**src/rtl/activity_controller.sv**
```systemverilog
// Debounces four activity buttons into one exclusive state and emits one-second
// activity pulses plus a saturating active-seconds total for the fitness tracker.
module activity_controller #(
  parameter int unsigned TICK_DIV        = 100,
  parameter int unsigned DEBOUNCE_CYCLES = 4
) (
  input  logic        clk,
  input  logic        rst,
  input  logic        btn_run,
  input  logic        btn_walk,
  input  logic        btn_cycle,
  input  logic        btn_stop,
  output logic        Run,
  output logic        Walk,
  output logic        Cycle,
  output logic [1:0]  active,
  output logic        sec_tick,
  output logic [15:0] active_seconds
);

  typedef enum logic [1:0] {
    IDLE  = 2'd0,
    RUN   = 2'd1,
    WALK  = 2'd2,
    CYCLE = 2'd3
  } state_e;

  localparam int B_RUN   = 0;
  localparam int B_WALK  = 1;
  localparam int B_CYCLE = 2;
  localparam int B_STOP  = 3;

  localparam logic [7:0]  DB_LIMIT = 8'(DEBOUNCE_CYCLES);
  localparam logic [15:0] DIV_LAST = 16'(TICK_DIV - 1);

  logic [3:0]      btn_raw;
  logic [3:0]      sync1_q, sync2_q;
  logic [3:0][7:0] cnt_q, cnt_d;
  logic [3:0]      db_q, db_d;
  logic [3:0]      press;
  state_e          state_q, state_d;
  logic [15:0]     div_q, div_d;
  logic [15:0]     active_seconds_q, active_seconds_d;
  logic            run_q, run_d, walk_q, walk_d, cycle_q, cycle_d;
  logic            sec_tick_q, sec_tick_d;
  logic            changed, tick;

  assign btn_raw = {btn_stop, btn_cycle, btn_walk, btn_run};

  // NOTE: every signal written here gets a default first, so no path leaves it
  // unassigned and no latch is inferred.
  always_comb begin
    db_d = db_q;
    for (int i = 0; i < 4; i++) begin
      cnt_d[i] = 8'd0;
      if (sync2_q[i] != db_q[i]) begin
        if (cnt_q[i] + 8'd1 == DB_LIMIT) db_d[i] = sync2_q[i];
        else                             cnt_d[i] = cnt_q[i] + 8'd1;
      end
    end
  end

  // Presses are taken from the next debounced level so the state moves on the
  // same edge the button is accepted.
  assign press = db_d & ~db_q;

  always_comb begin
    state_d = state_q;
    if (press[B_STOP])       state_d = IDLE;
    else if (press[B_RUN])   state_d = (state_q == RUN)   ? IDLE : RUN;
    else if (press[B_WALK])  state_d = (state_q == WALK)  ? IDLE : WALK;
    else if (press[B_CYCLE]) state_d = (state_q == CYCLE) ? IDLE : CYCLE;
  end

  assign changed = (state_d != state_q);
  assign tick    = !changed && (state_q != IDLE) && (div_q == DIV_LAST);

  always_comb begin
    div_d            = div_q + 16'd1;
    active_seconds_d = active_seconds_q;
    if (changed || state_q == IDLE || div_q == DIV_LAST) div_d = 16'd0;
    if (tick && active_seconds_q != 16'hFFFF) active_seconds_d = active_seconds_q + 16'd1;
    sec_tick_d = tick;
    run_d      = tick && (state_q == RUN);
    walk_d     = tick && (state_q == WALK);
    cycle_d    = tick && (state_q == CYCLE);
  end

  // NOTE: state uses non-blocking assignments so every flop samples the
  // pre-edge values, independent of statement order.
  always_ff @(posedge clk or negedge rst) begin
    if (!rst) begin
      sync1_q          <= '0;
      sync2_q          <= '0;
      cnt_q            <= '0;
      db_q             <= '0;
      state_q          <= IDLE;
      div_q            <= '0;
      active_seconds_q <= '0;
      run_q            <= 1'b0;
      walk_q           <= 1'b0;
      cycle_q          <= 1'b0;
      sec_tick_q       <= 1'b0;
    end else begin
      sync1_q          <= btn_raw;
      sync2_q          <= sync1_q;
      cnt_q            <= cnt_d;
      db_q             <= db_d;
      state_q          <= state_d;
      div_q            <= div_d;
      active_seconds_q <= active_seconds_d;
      run_q            <= run_d;
      walk_q           <= walk_d;
      cycle_q          <= cycle_d;
      sec_tick_q       <= sec_tick_d;
    end
  end

  assign active         = state_q;
  assign Run            = run_q;
  assign Walk           = walk_q;
  assign Cycle          = cycle_q;
  assign sec_tick       = sec_tick_q;
  assign active_seconds = active_seconds_q;

endmodule

```
**config.mk**
```make
export PLATFORM = asap7
export DESIGN_NAME = activity_controller
export DESIGN_NICKNAME = d
export VERILOG_FILES = /design/src/rtl/activity_controller.sv
export SDC_FILE = /design/constraint.sdc
export NUM_CORES = 1
export LEC_CHECK = 0
export ABC_CLOCK_PERIOD_IN_PS = 407
export BUFFER_PORTS_ARGS = -buffer_cell BUFx4_ASAP7_75t_R
export CORE_ASPECT_RATIO = 0.7
export CORE_UTILIZATION = 40
export CORNER = TC
export CTS_BUF_LIST = BUFx8_ASAP7_75t_R
export DETAILED_ROUTE_END_ITERATION = 6
export GPL_TIMING_DRIVEN = 0
export HOLD_SLACK_MARGIN = 5.0
export SKIP_LAST_GASP = 1
export SLEW_MARGIN = 20
export SYNTH_ARGS = -nofsm -noshare
export SYNTH_HDL_FRONTEND = slang
export SYNTH_SLANG_ARGS = --single-unit
```
**constraint.sdc**
```tcl
# times in ps, capacitances in fF
create_clock -name clk -period 407 [get_ports clk]
set_input_delay 20.35 -clock clk [delete_from_list [all_inputs] [get_ports clk]]
set_output_delay 20.35 -clock clk [all_outputs]
set_load 1 [all_outputs]
```
**asap7_excerpts/config.mk**
```make
# Excerpt of asap7/config.mk
# A value set with ?= is a default, which the design's own settings replace.
export DONT_USE_CELLS          = *x1p*_ASAP7* *xp*_ASAP7*
export DONT_USE_CELLS          += SDF* ICG*
export MIN_ROUTING_LAYER       ?= M2
export MIN_CLK_ROUTING_LAYER   ?= M4
export MAX_ROUTING_LAYER       ?= M7
```
**asap7_excerpts/tech.lef**
```lef
# Excerpt of asap7/lef/asap7_tech_1x_201209.lef
LAYER M2
  TYPE ROUTING ;
  DIRECTION HORIZONTAL ;
  WIDTH 0.018 ;
  PITCH 0.045 0.036 ;
END M2
LAYER M3
  TYPE ROUTING ;
  DIRECTION VERTICAL ;
  PITCH 0.036 ;
  WIDTH 0.018 ;
END M3
LAYER M4
  TYPE ROUTING ;
  DIRECTION HORIZONTAL ;
  PITCH 0.048 ;
  WIDTH 0.024 ;
END M4
LAYER M5
  TYPE ROUTING ;
  DIRECTION VERTICAL ;
  PITCH 0.048 ;
  WIDTH 0.024 ;
END M5
LAYER M6
  TYPE ROUTING ;
  DIRECTION HORIZONTAL ;
  PITCH 0.064 ;
  WIDTH 0.032 ;
END M6
LAYER M7
  TYPE ROUTING ;
  DIRECTION VERTICAL ;
  PITCH 0.064 ;
  WIDTH 0.032 ;
  TYPE ROUTING ;
  DIRECTION VERTICAL ;
END M7
# Excerpt of asap7/lef/asap7sc7p5t_28_R_1x_220121a.lef
SITE asap7sc7p5t
  CLASS CORE ;
  SIZE 0.054 BY 0.270 ;
END asap7sc7p5t
```
**asap7_excerpts/setRC.tcl**
```tcl
# Excerpt of asap7/setRC.tcl
# Resistance in kohm and capacitance in fF, per um of wire. Final timing uses extracted values instead.
set_layer_rc -layer M2 -resistance 4.62311E-02 -capacitance 1.84542E-01
set_layer_rc -layer M3 -resistance 3.63251E-02 -capacitance 1.53955E-01
set_layer_rc -layer M4 -resistance 2.03083E-02 -capacitance 1.89434E-01
set_layer_rc -layer M5 -resistance 1.93005E-02 -capacitance 1.71593E-01
set_layer_rc -layer M6 -resistance 1.18619E-02 -capacitance 1.76146E-01
set_layer_rc -layer M7 -resistance 1.25311E-02 -capacitance 1.47030E-01
set_wire_rc -signal -resistance 3.23151E-02 -capacitance 1.73323E-01
set_wire_rc -clock -resistance 5.13971E-02 -capacitance 1.44549E-01
```
**asap7_excerpts/cells.lib**
```liberty
/* An excerpt, not the whole library; the values are those that the flow read. Cells: for some kinds
   of gate, the type with the most instances after synthesis (run 1). Some cells of the worst setup
   path after synthesis (run 1) are included. Delay tables are given for some arcs of that path, cut
   to the rows and columns near its slews and loads. Of an arc's conditions, only those that set its
   delay on the path are kept. The other tables are samples, cut to their first index points. Units
   and nominal conditions, the same in each file, are given once. Everything else is left out. */
/* asap7/lib/NLDM/asap7sc7p5t_INVBUF_RVT_TT_nldm_220122.lib.gz */
library (asap7sc7p5t_INVBUF_RVT_TT_nldm_211120) {
  delay_model : table_lookup;
  capacitive_load_unit (1,ff);
  leakage_power_unit : "1pW";
  time_unit : "1ps";
  voltage_unit : "1V";
  nom_temperature : 25;
  nom_voltage : 0.7;
  operating_conditions (PVT_0P7V_25C) {
    process : 1;
    temperature : 25;
    voltage : 0.7;
  }
  cell (INVx1_ASAP7_75t_R) {
    area : 0.04374;
    leakage_power () {
      value : 51.1588;
    }
    pin (Y) {
      direction : output;
      function : "!A";
    }
    pin (A) {
      direction : input;
      capacitance : 0.619928;
      rise_capacitance : 0.619928;
      fall_capacitance : 0.619647;
    }
  }
}
/* asap7/lib/NLDM/asap7sc7p5t_SEQ_RVT_TT_nldm_220123.lib */
library (asap7sc7p5t_SEQ_RVT_TT_nldm_220123) {
  lu_table_template (delay_template_7x7) {
    variable_1 : input_net_transition;
    variable_2 : total_output_net_capacitance;
  }
  power_lut_template (passive_power_template_7x1) {
    variable_1 : input_transition_time;
  }
  cell (DFFASRHQNx1_ASAP7_75t_R) {
    area : 0.37908;
    leakage_power () {
      value : 288.555;
    }
    pin (QN) {
      direction : output;
      function : "IQN";
      timing () {
        related_pin : "CLK";
        timing_sense : non_unate;
        timing_type : rising_edge;
        cell_fall (delay_template_7x7) {
          index_1 ("5, 10");
          index_2 ("2.88, 5.76, 11.52");
          values ( \
            "67.2161, 80.6453, 102.26", \
            "68.9454, 82.3745, 103.994" \
          );
        }
      }
    }
    pin (CLK) {
      direction : input;
      capacitance : 0.462899;
      rise_capacitance : 0.462899;
      fall_capacitance : 0.461096;
      internal_power () {
        when : "(!D * !RESETN * !SETN * !QN)";
        rise_power (passive_power_template_7x1) {
          index_1 ("5, 10, 20");
          values ( \
            "0.267014, 0.264108, 0.259228" \
          );
        }
      }
    }
    pin (D) {
      direction : input;
      capacitance : 0.561679;
      rise_capacitance : 0.561679;
      fall_capacitance : 0.558755;
    }
    pin (RESETN) {
      direction : input;
      capacitance : 0.73979;
      rise_capacitance : 0.73979;
      fall_capacitance : 0.737324;
    }
    pin (SETN) {
      direction : input;
      capacitance : 1.07945;
      rise_capacitance : 1.07724;
      fall_capacitance : 1.07945;
    }
    ff (IQN,IQNN) {
      clear : "!SETN";
      clocked_on : "CLK";
      next_state : "!D";
      preset : "!RESETN";
    }
  }
}
/* asap7/lib/NLDM/asap7sc7p5t_SIMPLE_RVT_TT_nldm_211120.lib.gz */
library (asap7sc7p5t_SIMPLE_RVT_TT_nldm_211120) {
  lu_table_template (delay_template_7x7_x1) {
    variable_1 : input_net_transition;
    variable_2 : total_output_net_capacitance;
  }
  cell (AND2x4_ASAP7_75t_R) {
    area : 0.1458;
    pin (Y) {
      direction : output;
      function : "(A * B)";
      timing () {
        related_pin : "B";
        timing_sense : positive_unate;
        timing_type : combinational;
        cell_rise (delay_template_7x7_x1) {
          index_1 ("10, 20");
          index_2 ("2.88, 5.76, 11.52");
          values ( \
            "20.1789, 23.7591, 30.0405", \
            "23.3771, 26.9482, 33.2286" \
          );
        }
      }
    }
    pin (A) {
      direction : input;
      capacitance : 1.02282;
      rise_capacitance : 1.02282;
      fall_capacitance : 1.00014;
    }
    pin (B) {
      direction : input;
      capacitance : 0.986417;
      rise_capacitance : 0.98545;
      fall_capacitance : 0.986417;
    }
  }
  cell (AND3x1_ASAP7_75t_R) {
    area : 0.08748;
    leakage_power () {
      value : 100.76;
    }
    pin (Y) {
      direction : output;
      function : "(A * B * C)";
    }
    pin (A) {
      direction : input;
      capacitance : 0.589755;
      rise_capacitance : 0.589102;
      fall_capacitance : 0.589755;
    }
    pin (B) {
      direction : input;
      capacitance : 0.553015;
      rise_capacitance : 0.553015;
      fall_capacitance : 0.541101;
    }
    pin (C) {
      direction : input;
      capacitance : 0.55229;
      rise_capacitance : 0.55229;
      fall_capacitance : 0.539277;
    }
  }
  cell (NAND2x1_ASAP7_75t_R) {
    area : 0.08748;
    leakage_power () {
      value : 91.2355;
    }
    pin (Y) {
      direction : output;
      function : "(!A) + (!B)";
    }
    pin (A) {
      direction : input;
      capacitance : 0.990183;
      rise_capacitance : 0.990183;
      fall_capacitance : 0.953971;
    }
    pin (B) {
      direction : input;
      capacitance : 0.990331;
      rise_capacitance : 0.988843;
      fall_capacitance : 0.990331;
    }
  }
  cell (OR4x1_ASAP7_75t_R) {
    area : 0.10206;
    pin (Y) {
      direction : output;
      function : "(A) + (B) + (C) + (D)";
      timing () {
        related_pin : "C";
        timing_sense : positive_unate;
        timing_type : combinational;
        cell_fall (delay_template_7x7_x1) {
          index_1 ("20, 40, 80");
          index_2 ("2.88, 5.76, 11.52");
          values ( \
            "49.7185, 60.7637, 80.4681", \
            "53.553, 64.5761, 84.3151", \
            "59.9944, 71.2785, 91.1183" \
          );
        }
      }
    }
    pin (A) {
      direction : input;
      capacitance : 0.596175;
      rise_capacitance : 0.596175;
      fall_capacitance : 0.592498;
    }
    pin (B) {
      direction : input;
      capacitance : 0.551855;
      rise_capacitance : 0.541074;
      fall_capacitance : 0.551855;
    }
    pin (C) {
      direction : input;
      capacitance : 0.547777;
      rise_capacitance : 0.537029;
      fall_capacitance : 0.547777;
    }
    pin (D) {
      direction : input;
      capacitance : 0.567232;
      rise_capacitance : 0.554792;
      fall_capacitance : 0.567232;
    }
  }
  cell (XOR2x2_ASAP7_75t_R) {
    area : 0.16038;
    pin (Y) {
      direction : output;
      function : "(A * !B) + (!A * B)";
      timing () {
        related_pin : "B";
        timing_sense : negative_unate;
        timing_type : combinational;
        when : "A";
        cell_rise (delay_template_7x7_x1) {
          index_1 ("5, 10, 20, 40");
          index_2 ("1.44, 2.88");
          values ( \
            "32.5345, 36.3248", \
            "34.2749, 38.0655", \
            "37.7394, 41.5295", \
            "43.6157, 47.4716" \
          );
        }
      }
    }
    pin (A) {
      direction : input;
      capacitance : 0.920837;
      rise_capacitance : 0.839147;
      fall_capacitance : 0.920837;
    }
    pin (B) {
      direction : input;
      capacitance : 0.972031;
      rise_capacitance : 0.972031;
      fall_capacitance : 0.964337;
    }
  }
}
```
---- Use of the excerpt's cells after synthesis (run 1) ----
instances and area
  cell type                      count  area (sq um)
  DFFASRHQNx1                    82     31.085
  AND3x1                         40     3.499
  INVx1                          38     1.662
  NAND2x1                        28     2.449
  XOR2x2                         16     2.566
  OR4x1                          8      0.816
  AND2x4                         1      0.146
  types not in the excerpt (20)  136    13.880
  total                          349    56.104

---- Slew, load and delay along the worst setup path after synthesis (run 1) ----
OpenSTA, ideal clock, no wires.
start of the path
  kind .................................... flip-flop to flip-flop
  launch clock arrival .................... 0.0 ps
arcs
  cell type    timing arc  edge in and out  input transition (ps)  output load (fF)  cell delay (ps)  output arrival (ps)
  DFFASRHQNx1  CLK -> QN   rise -> fall     0.0                    4.01              70.8             70.8
  OR5x1        E -> Y      fall -> fall     45.4                   4.21              69.6             140.4
  OR4x1        C -> Y      fall -> fall     40.2                   3.58              56.3             196.6
  OR4x1        D -> Y      fall -> fall     33.3                   2.60              51.2             247.9
  OR3x1        C -> Y      fall -> fall     27.2                   1.51              36.4             284.2
  XOR2x2       B -> Y      fall -> rise     17.7                   0.99              35.7             320.0
  AND2x4       B -> Y      rise -> rise     10.8                   0.56              17.6             337.5
at the end point
  arrival time ............................ 337.5 ps
  required time ........................... 388.5 ps
  setup slack ............................. 50.9 ps

==> flow_metrics.tcl, run 1 <==
set metrics [dict create \
    synth_cell_types 27 \
    crit_fanout 7 \
    nets 483 \
    holdPathEnd "sync1_q[2]" \
    synth_area_per_cell_um2 0.161 \
    die_h_um 11.9 \
    cp-end-kind "register" \
    place_area_um2 64.5 \
    async_reset_ff_frac 1.00 \
    core_area_um2 137 \
    clockBufferDepth 2 \
    drc 0 \
    clkPwrFrac 0.317 \
    io_buffer_count 27 \
    synth_area_leaders "DFFASRHQNx1 (55%), AND3x1 (6.2%), XOR2x2 (4.6%)" \
    cp_cell_sequence "OR5x1, OR4x1, OR4x1, OR3x1, XOR2x2, AND2x4" \
    p_int_w 0.000379 \
    rsz0062_at_grt "false" \
    tns_ps 0 \
    maxSlewViolCount 0 \
    synth_top_area_cell "DFFASRHQNx1" \
    diodes 0 \
    leakagePower_nw 48.1 \
    startpoint_type "register" \
    grt_pass1_wl_um 1430 \
    path_clk_slew_ps 16 \
    fin_util 0.492 \
    drt_wl_total_um 857 \
    hold_viol_final 0 \
    io_pins 28 \
    fmax_ghz 2.67 \
    crit_path_max_incr_delay_ps 79 \
    crit_type "reg -> reg" \
    cts-root-buf "BUFx8" \
    setup_viol 0 \
    via_count 3424 \
    period_minus_slack_ps 374 \
    syn_inst 349 \
    synth_ff_type "DFFASRHQNx1" \
    hold_class "in -> reg" \
    r2r-end "div_q[15]" \
    die-area_um2 192 \
    initial_utilization 0.410 \
    critPathTopFamily "simple AND/OR/NAND/NOR gates" \
    cap_violations 0 \
    insertion_delay_ps 54 \
    cts-htree-levels 3 \
    synth_most_common_cell "DFFASRHQNx1" \
    outcome "finished, final reports clean" \
    ant_nets 0 \
    grt_usage 0.0573 \
    crit_buf_inv 0 \
    gp_congestion 0.546 \
    preCtsSetupSlack_ps 35.3 \
    grt-ovfl-total 0 \
    viasPerCell 6.19 \
    hpwl_um 603 \
    ys_seq_elements 82 \
    yosysWarningCount 1 \
    slowest_stage "DFFASRHQNx1" \
    required_ps 444 \
    slew_headroom 0.327 \
    drt_iter0_markers 74 \
    combinationalPowerShare 0.274 \
    critPathMostFrequentCell "OR4x1" \
    peakVddDrop_mv 2.65 \
    drt-pass1-iter-count 3 \
    grt_pass1_vias 3216 \
    whs_path_depth 3 \
    swShare 0.336 \
    die_w_um 16.2 \
    seq_power_share 0.409 \
    cellPowerDensity_nw_per_um2 8450 \
    cts_tree "done" \
    finalInstanceArea_um2 67.4 \
    power_switching_w 0.000192 \
    synth_top_area_frac 0.554 \
    clock_skew_ps 3.94 \
    min_from "btn_cycle" \
    ys_seq_area_frac 0.554 \
    cts_buffers 9 \
    r2r_slack_ps 33 \
    reg2reg_from "div_q[0]" \
    worst_pin_slew_ps 215 \
    syn_to_final_growth_pct 20.2 \
    cts_sinks 82 \
    reg2reg_depth 6 \
    grt_start_max_net_pins 83 \
    yosys-top-cells-count "DFFASRHQNx1 (82), AND3x1 (40), INVx1 (38), NAND2x1 (28), AND2x2 (23)" \
    fin_crit_sh 0.919 \
    synth.cell_area_um2 56.1 \
    fin_ws_ps 33.2 \
    fp-row-count 36 \
    drive_above_1_share 0.241 \
    cp.arrival_ps 411 \
    wl_per_cell_um 1.55 \
    ctsResizeCount 0 \
]
==> layout by cell type (no fill, tap or decap) <==
| cell | n |
|---|---|
| DFFASRHQNx1 | 82 |
| TIEHIx1 | 82 |
| AND3x1 | 40 |
| INVx1 | 39 |
| NAND2x1 | 28 |
| BUFx4 | 27 |
| AND2x2 | 23 |
| OR3x1 | 21 |
| XOR2x2 | 16 |
| AND4x1 | 16 |
| NOR2x1 | 15 |
| BUFx2 | 12 |
| BUFx8 | 12 |
| OR2x2 | 11 |
| AOI21x1 | 9 |
| OR4x1 | 8 |
| OAI21x1 | 7 |
| XNOR2x2 | 6 |
| XNOR2x1 | 5 |
| AND5x1 | 4 |
| NAND3x1 | 3 |
| OA21x2 | 3 |
| AO21x1 | 3 |
| OR5x1 | 2 |
| AO32x1 | 1 |
| OA211x2 | 1 |
| INVx4 | 1 |
| AND2x4 | 1 |
| BUFx3 | 1 |
| INVx2 | 1 |
| INVx3 | 1 |
==> final cells by class <==
type | count | area [µm²]
clock buffer | 12 | 2.10
timing repair buffer | 36 | 3.41
tie | 82 | 3.59
fill | 699 | 69.6
clock inverter | 3 | 0.175
buffer | 4 | 0.306
sequential | 82 | 31.1
inverter | 39 | 1.75
tap | 72 | 2.10
multi-input combinational | 223 | 22.9
==> cells by family after synthesis <==
kind of cell / after synthesis / share of synthesized area
compound gates: 24 / 0.0476
buf+inv: 43 / 0.0366
other cells: 1 / 0.000780
flops: 82 / 0.554
xor+xnor: 27 / 0.0785
simple gates: 172 / 0.282
==> sequential cells by signal (all words and copies together), names as in the netlist <==
name / flops
sync2_q: 4
Run: 1
db_q: 4
active_seconds: 16
active: 2
Cycle: 1
Walk: 1
sec_tick: 1
cnt_q: 32
sync1_q: 4
div_q: 16
==> worst min-delay path, delay by kind of cell <==
family / cells / cell delay (ps)
buf+inv: 3 / 56
==> power by group through the flow <==
stage / clock network (W) / logic (W) / registers [W]
6_report: 0.000181 / 0.000156 / 0.000233
5_1_grt: 0.000192 / 0.000166 / 0.000236
4_1_cts: 0.000184 / 0.000157 / 0.000233
3_5_place_dp: 0 / 0.000156 / 0.000237
3_3_place_gp: 0 / 0.000154 / 0.000237
2_1_floorplan: 0 / 0.000133 / 0.000232
==> timing repair <==
item / CTS / global route
hold buffers: 9 / 0
setup buffers: 0 / 0
endpoints found under the hold margin: 17 / 0
==> stage by stage <==
stage | std cells | hold slack [ps] | power (W)
floorplan | 430 | -0.813 | 0.000366
global placement | 529 | 32.9 | 0.000391
detailed placement | 529 | 32.9 | 0.000393
finish | 553 | 8.32 | 0.000570
CTS | 553 | 7.16 | 0.000575
global route | 553 | 5.17 | 0.000593
==> how the worst max path moves through the flow <==
stage                         from         to  depth (start not counted)
after floorplan           div_q[0]  div_q[15]                          6
after global placement    div_q[0]  div_q[15]                          6
after detailed placement  div_q[0]  div_q[15]                          6
after CTS                 div_q[0]  div_q[15]                          6
after global routing      div_q[0]  div_q[15]                          6
final                     div_q[0]  div_q[15]                          6
==> per-layer routing <==
| layer | share of wire | wire length, µm | vias up | track usage |
|---|---|---|---|---|
| M2 | 0.45 | 384 | 1964 | 0.134 |
| M4 | 0.054 | 46 | 29 | 0.0224 |
| M6 | 0 | 0 | 0 | 0 |
| M3 | 0.47 | 399 | 100 | 0.110 |
| M7 | 0 | 0 | - | 0 |
| M5 | 0.030 | 26 | 0 | 0.0150 |
| M1 | - | - | 1331 | - |
Note: power is estimated with default switching activity, not from simulation.
==> inputs of run 2 (changes only) <==
--- a/config.mk
+++ b/config.mk
@@ -7,7 +7,7 @@
 export LEC_CHECK = 0
 export ABC_CLOCK_PERIOD_IN_PS = 407
 export BUFFER_PORTS_ARGS = -buffer_cell BUFx4_ASAP7_75t_R
-export CORE_ASPECT_RATIO = 0.7
+export CORE_ASPECT_RATIO = 0.5
 export CORE_UTILIZATION = 40
 export CORNER = TC
 export CTS_BUF_LIST = BUFx8_ASAP7_75t_R
==> run 2 against run 1 <==
Critical path type unchanged. Highest routed layer unchanged. Non-clock buffer count stayed put. Via count is 0.79% higher. Utilization is 0.19 points higher. Routed wire length is 3.4% lower. Design area is 0.95% lower. Flip-flop and latch count stayed put. Clock-buffer cell count is 3 lower. Largest cell class unchanged. Clock power is 9% lower. Maximum frequency is 0.57% lower. Largest power group unchanged. Clock skew is 0.13 ps lower. Setup slack worse by 2.1 ps.
==> flow_metrics.tcl, run 2 (synthesis gave the netlist of run 1 again) <==
set metrics [dict create \
    fin_util 0.494 \
    initial_utilization 0.415 \
    fin_crit_sh 0.924 \
    crit_type "reg -> reg" \
    clockBufferDepth 2 \
    insertion_delay_ps 54 \
    io_buffer_count 27 \
    viasPerCell 6.38 \
    cts-root-buf "BUFx8" \
    wl_per_cell_um 1.53 \
    fp-row-count 30 \
    maxSlewViolCount 0 \
    path_depth 6 \
    crit_path_max_incr_delay_ps 79 \
    ctsResizeCount 0 \
    path_clk_slew_ps 16 \
    clock_skew_ps 3.81 \
    largest-register "cnt_q" \
    tns_ps 0 \
    drt-pass1-iter-count 3 \
    die-area_um2 194 \
    reg2reg_depth 6 \
    hpwl_um 578 \
    cts-htree-levels 3 \
    whs_path_depth 3 \
    grt_start_max_net_pins 83 \
    cts_buffers 9 \
    post-cts-setup-buffer-count 0 \
    io_pins 28 \
    drive_above_1_share 0.243 \
    cts_sinks 82 \
    crit_fanout 7 \
    hold_viol_final 0 \
    period_minus_slack_ps 376 \
    critPathTopFamily "simple AND/OR/NAND/NOR gates" \
    critPathMostFrequentCell "OR4x1" \
    place_area_um2 64.2 \
    cts_tree "done" \
    largest_reg_flops 32 \
    diodes 0 \
    cap_violations 0 \
    slowest_stage "DFFASRHQNx1" \
    required_ps 445 \
    fmax_ghz 2.66 \
    cp-end-kind "register" \
    die_w_um 18.7 \
    core_area_um2 135 \
    via_count 3451 \
    grt_pass1_vias 3089 \
    cts-hold-fix-buffers 8 \
    crit_buf_inv 0 \
    drt_wl_total_um 828 \
    slew_headroom 0.333 \
    finalInstanceArea_um2 66.8 \
    drt_iter0_markers 61 \
    outcome "finished, final reports clean" \
    cp.arrival_ps 414 \
    leakagePower_nw 47.6 \
    grt_pass1_wl_um 1400 \
    ant_nets 0 \
    gp_congestion 0.531 \
    fillers 696 \
    startpoint_type "register" \
    drc 0 \
    cellPowerDensity_nw_per_um2 8290 \
    die_h_um 10.4 \
    worst_pin_slew_ps 213 \
    whs_ps 8.62 \
    nets 483 \
    peakVddDrop_mv 3.25 \
    hold_class "in -> reg" \
    rsz0062_at_grt "false" \
    grt-ovfl-total 0 \
    syn_to_final_growth_pct 19.0 \
    cp_cell_sequence "OR5x1, OR4x1, OR4x1, OR3x1, XOR2x2, AND2x4" \
    setup_viol 0 \
    layout_common_cells "DFFASRHQNx1 (82), TIEHIx1 (82), AND3x1 (40), INVx1 (38), NAND2x1 (28)" \
    grt_usage 0.0548 \
]
-- run 2: metrics by stage --
stage          worst slack (ps)  instances  total power (W)
2_1_floorplan              50.9        430         0.000366
3_3_place_gp               34.2        517         0.000392
3_5_place_dp               33.0        517         0.000393
4_1_cts                    32.0        540         0.000558
5_1_grt                    22.6        541         0.000575
6_report                   31.0        541         0.000554
-- run 2: worst min-delay path, stage by stage --
cell and delay [ps]:
BUFx2 15, BUFx4 24, BUFx2 18
-- run 2: layout make-up --
| class | instances | area [µm²] | share of cell area |
|---|---|---|---|
| repair buffers | 36 | 3.41 | 0.0511 |
| clock buffers | 9 | 1.57 | 0.0236 |
| well taps | 60 | 1.75 | 0.0262 |
| inverters | 39 | 1.75 | 0.0262 |
| flip-flops and latches | 82 | 31.1 | 0.465 |
| plain buffers | 4 | 0.306 | 0.00458 |
| tie cells | 82 | 3.59 | 0.0537 |
| multi-input cells | 223 | 22.9 | 0.343 |
| clock inverters | 6 | 0.408 | 0.00611 |
-- run 2: power breakdown --
group,switching [W],leakage [nW],total [W],internal (W)
combinational,0.0000769,32.8,0.000157,0.0000802
sequential,0.0000361,12.3,0.000233,0.000197
clock,0.0000836,2.56,0.000164,0.0000801
-- run 2: per-layer routing --
layer	wire length [µm]	global-route usage	share of wire	vias to the layer above
M1	-	-	-	1327
M2	369	0.138	0.45	1977
M3	383	0.0973	0.46	121
M4	59	0.0218	0.071	26
M5	16	0.0145	0.019	0
M6	0	0	0	0
M7	0	0	0	-
-- run 2: path summary, 6_finish.rpt --
kind,from,to,slack (ps)
max,div_q[0],div_q[15],31
min,btn_run,sync1_q[0],9
max reg2reg,div_q[0],div_q[15],31
min reg2reg,sync1_q[0],sync2_q[0],47
max in group asynchronous,rst,sec_tick,332
min in group asynchronous,rst,cnt_q[8],12
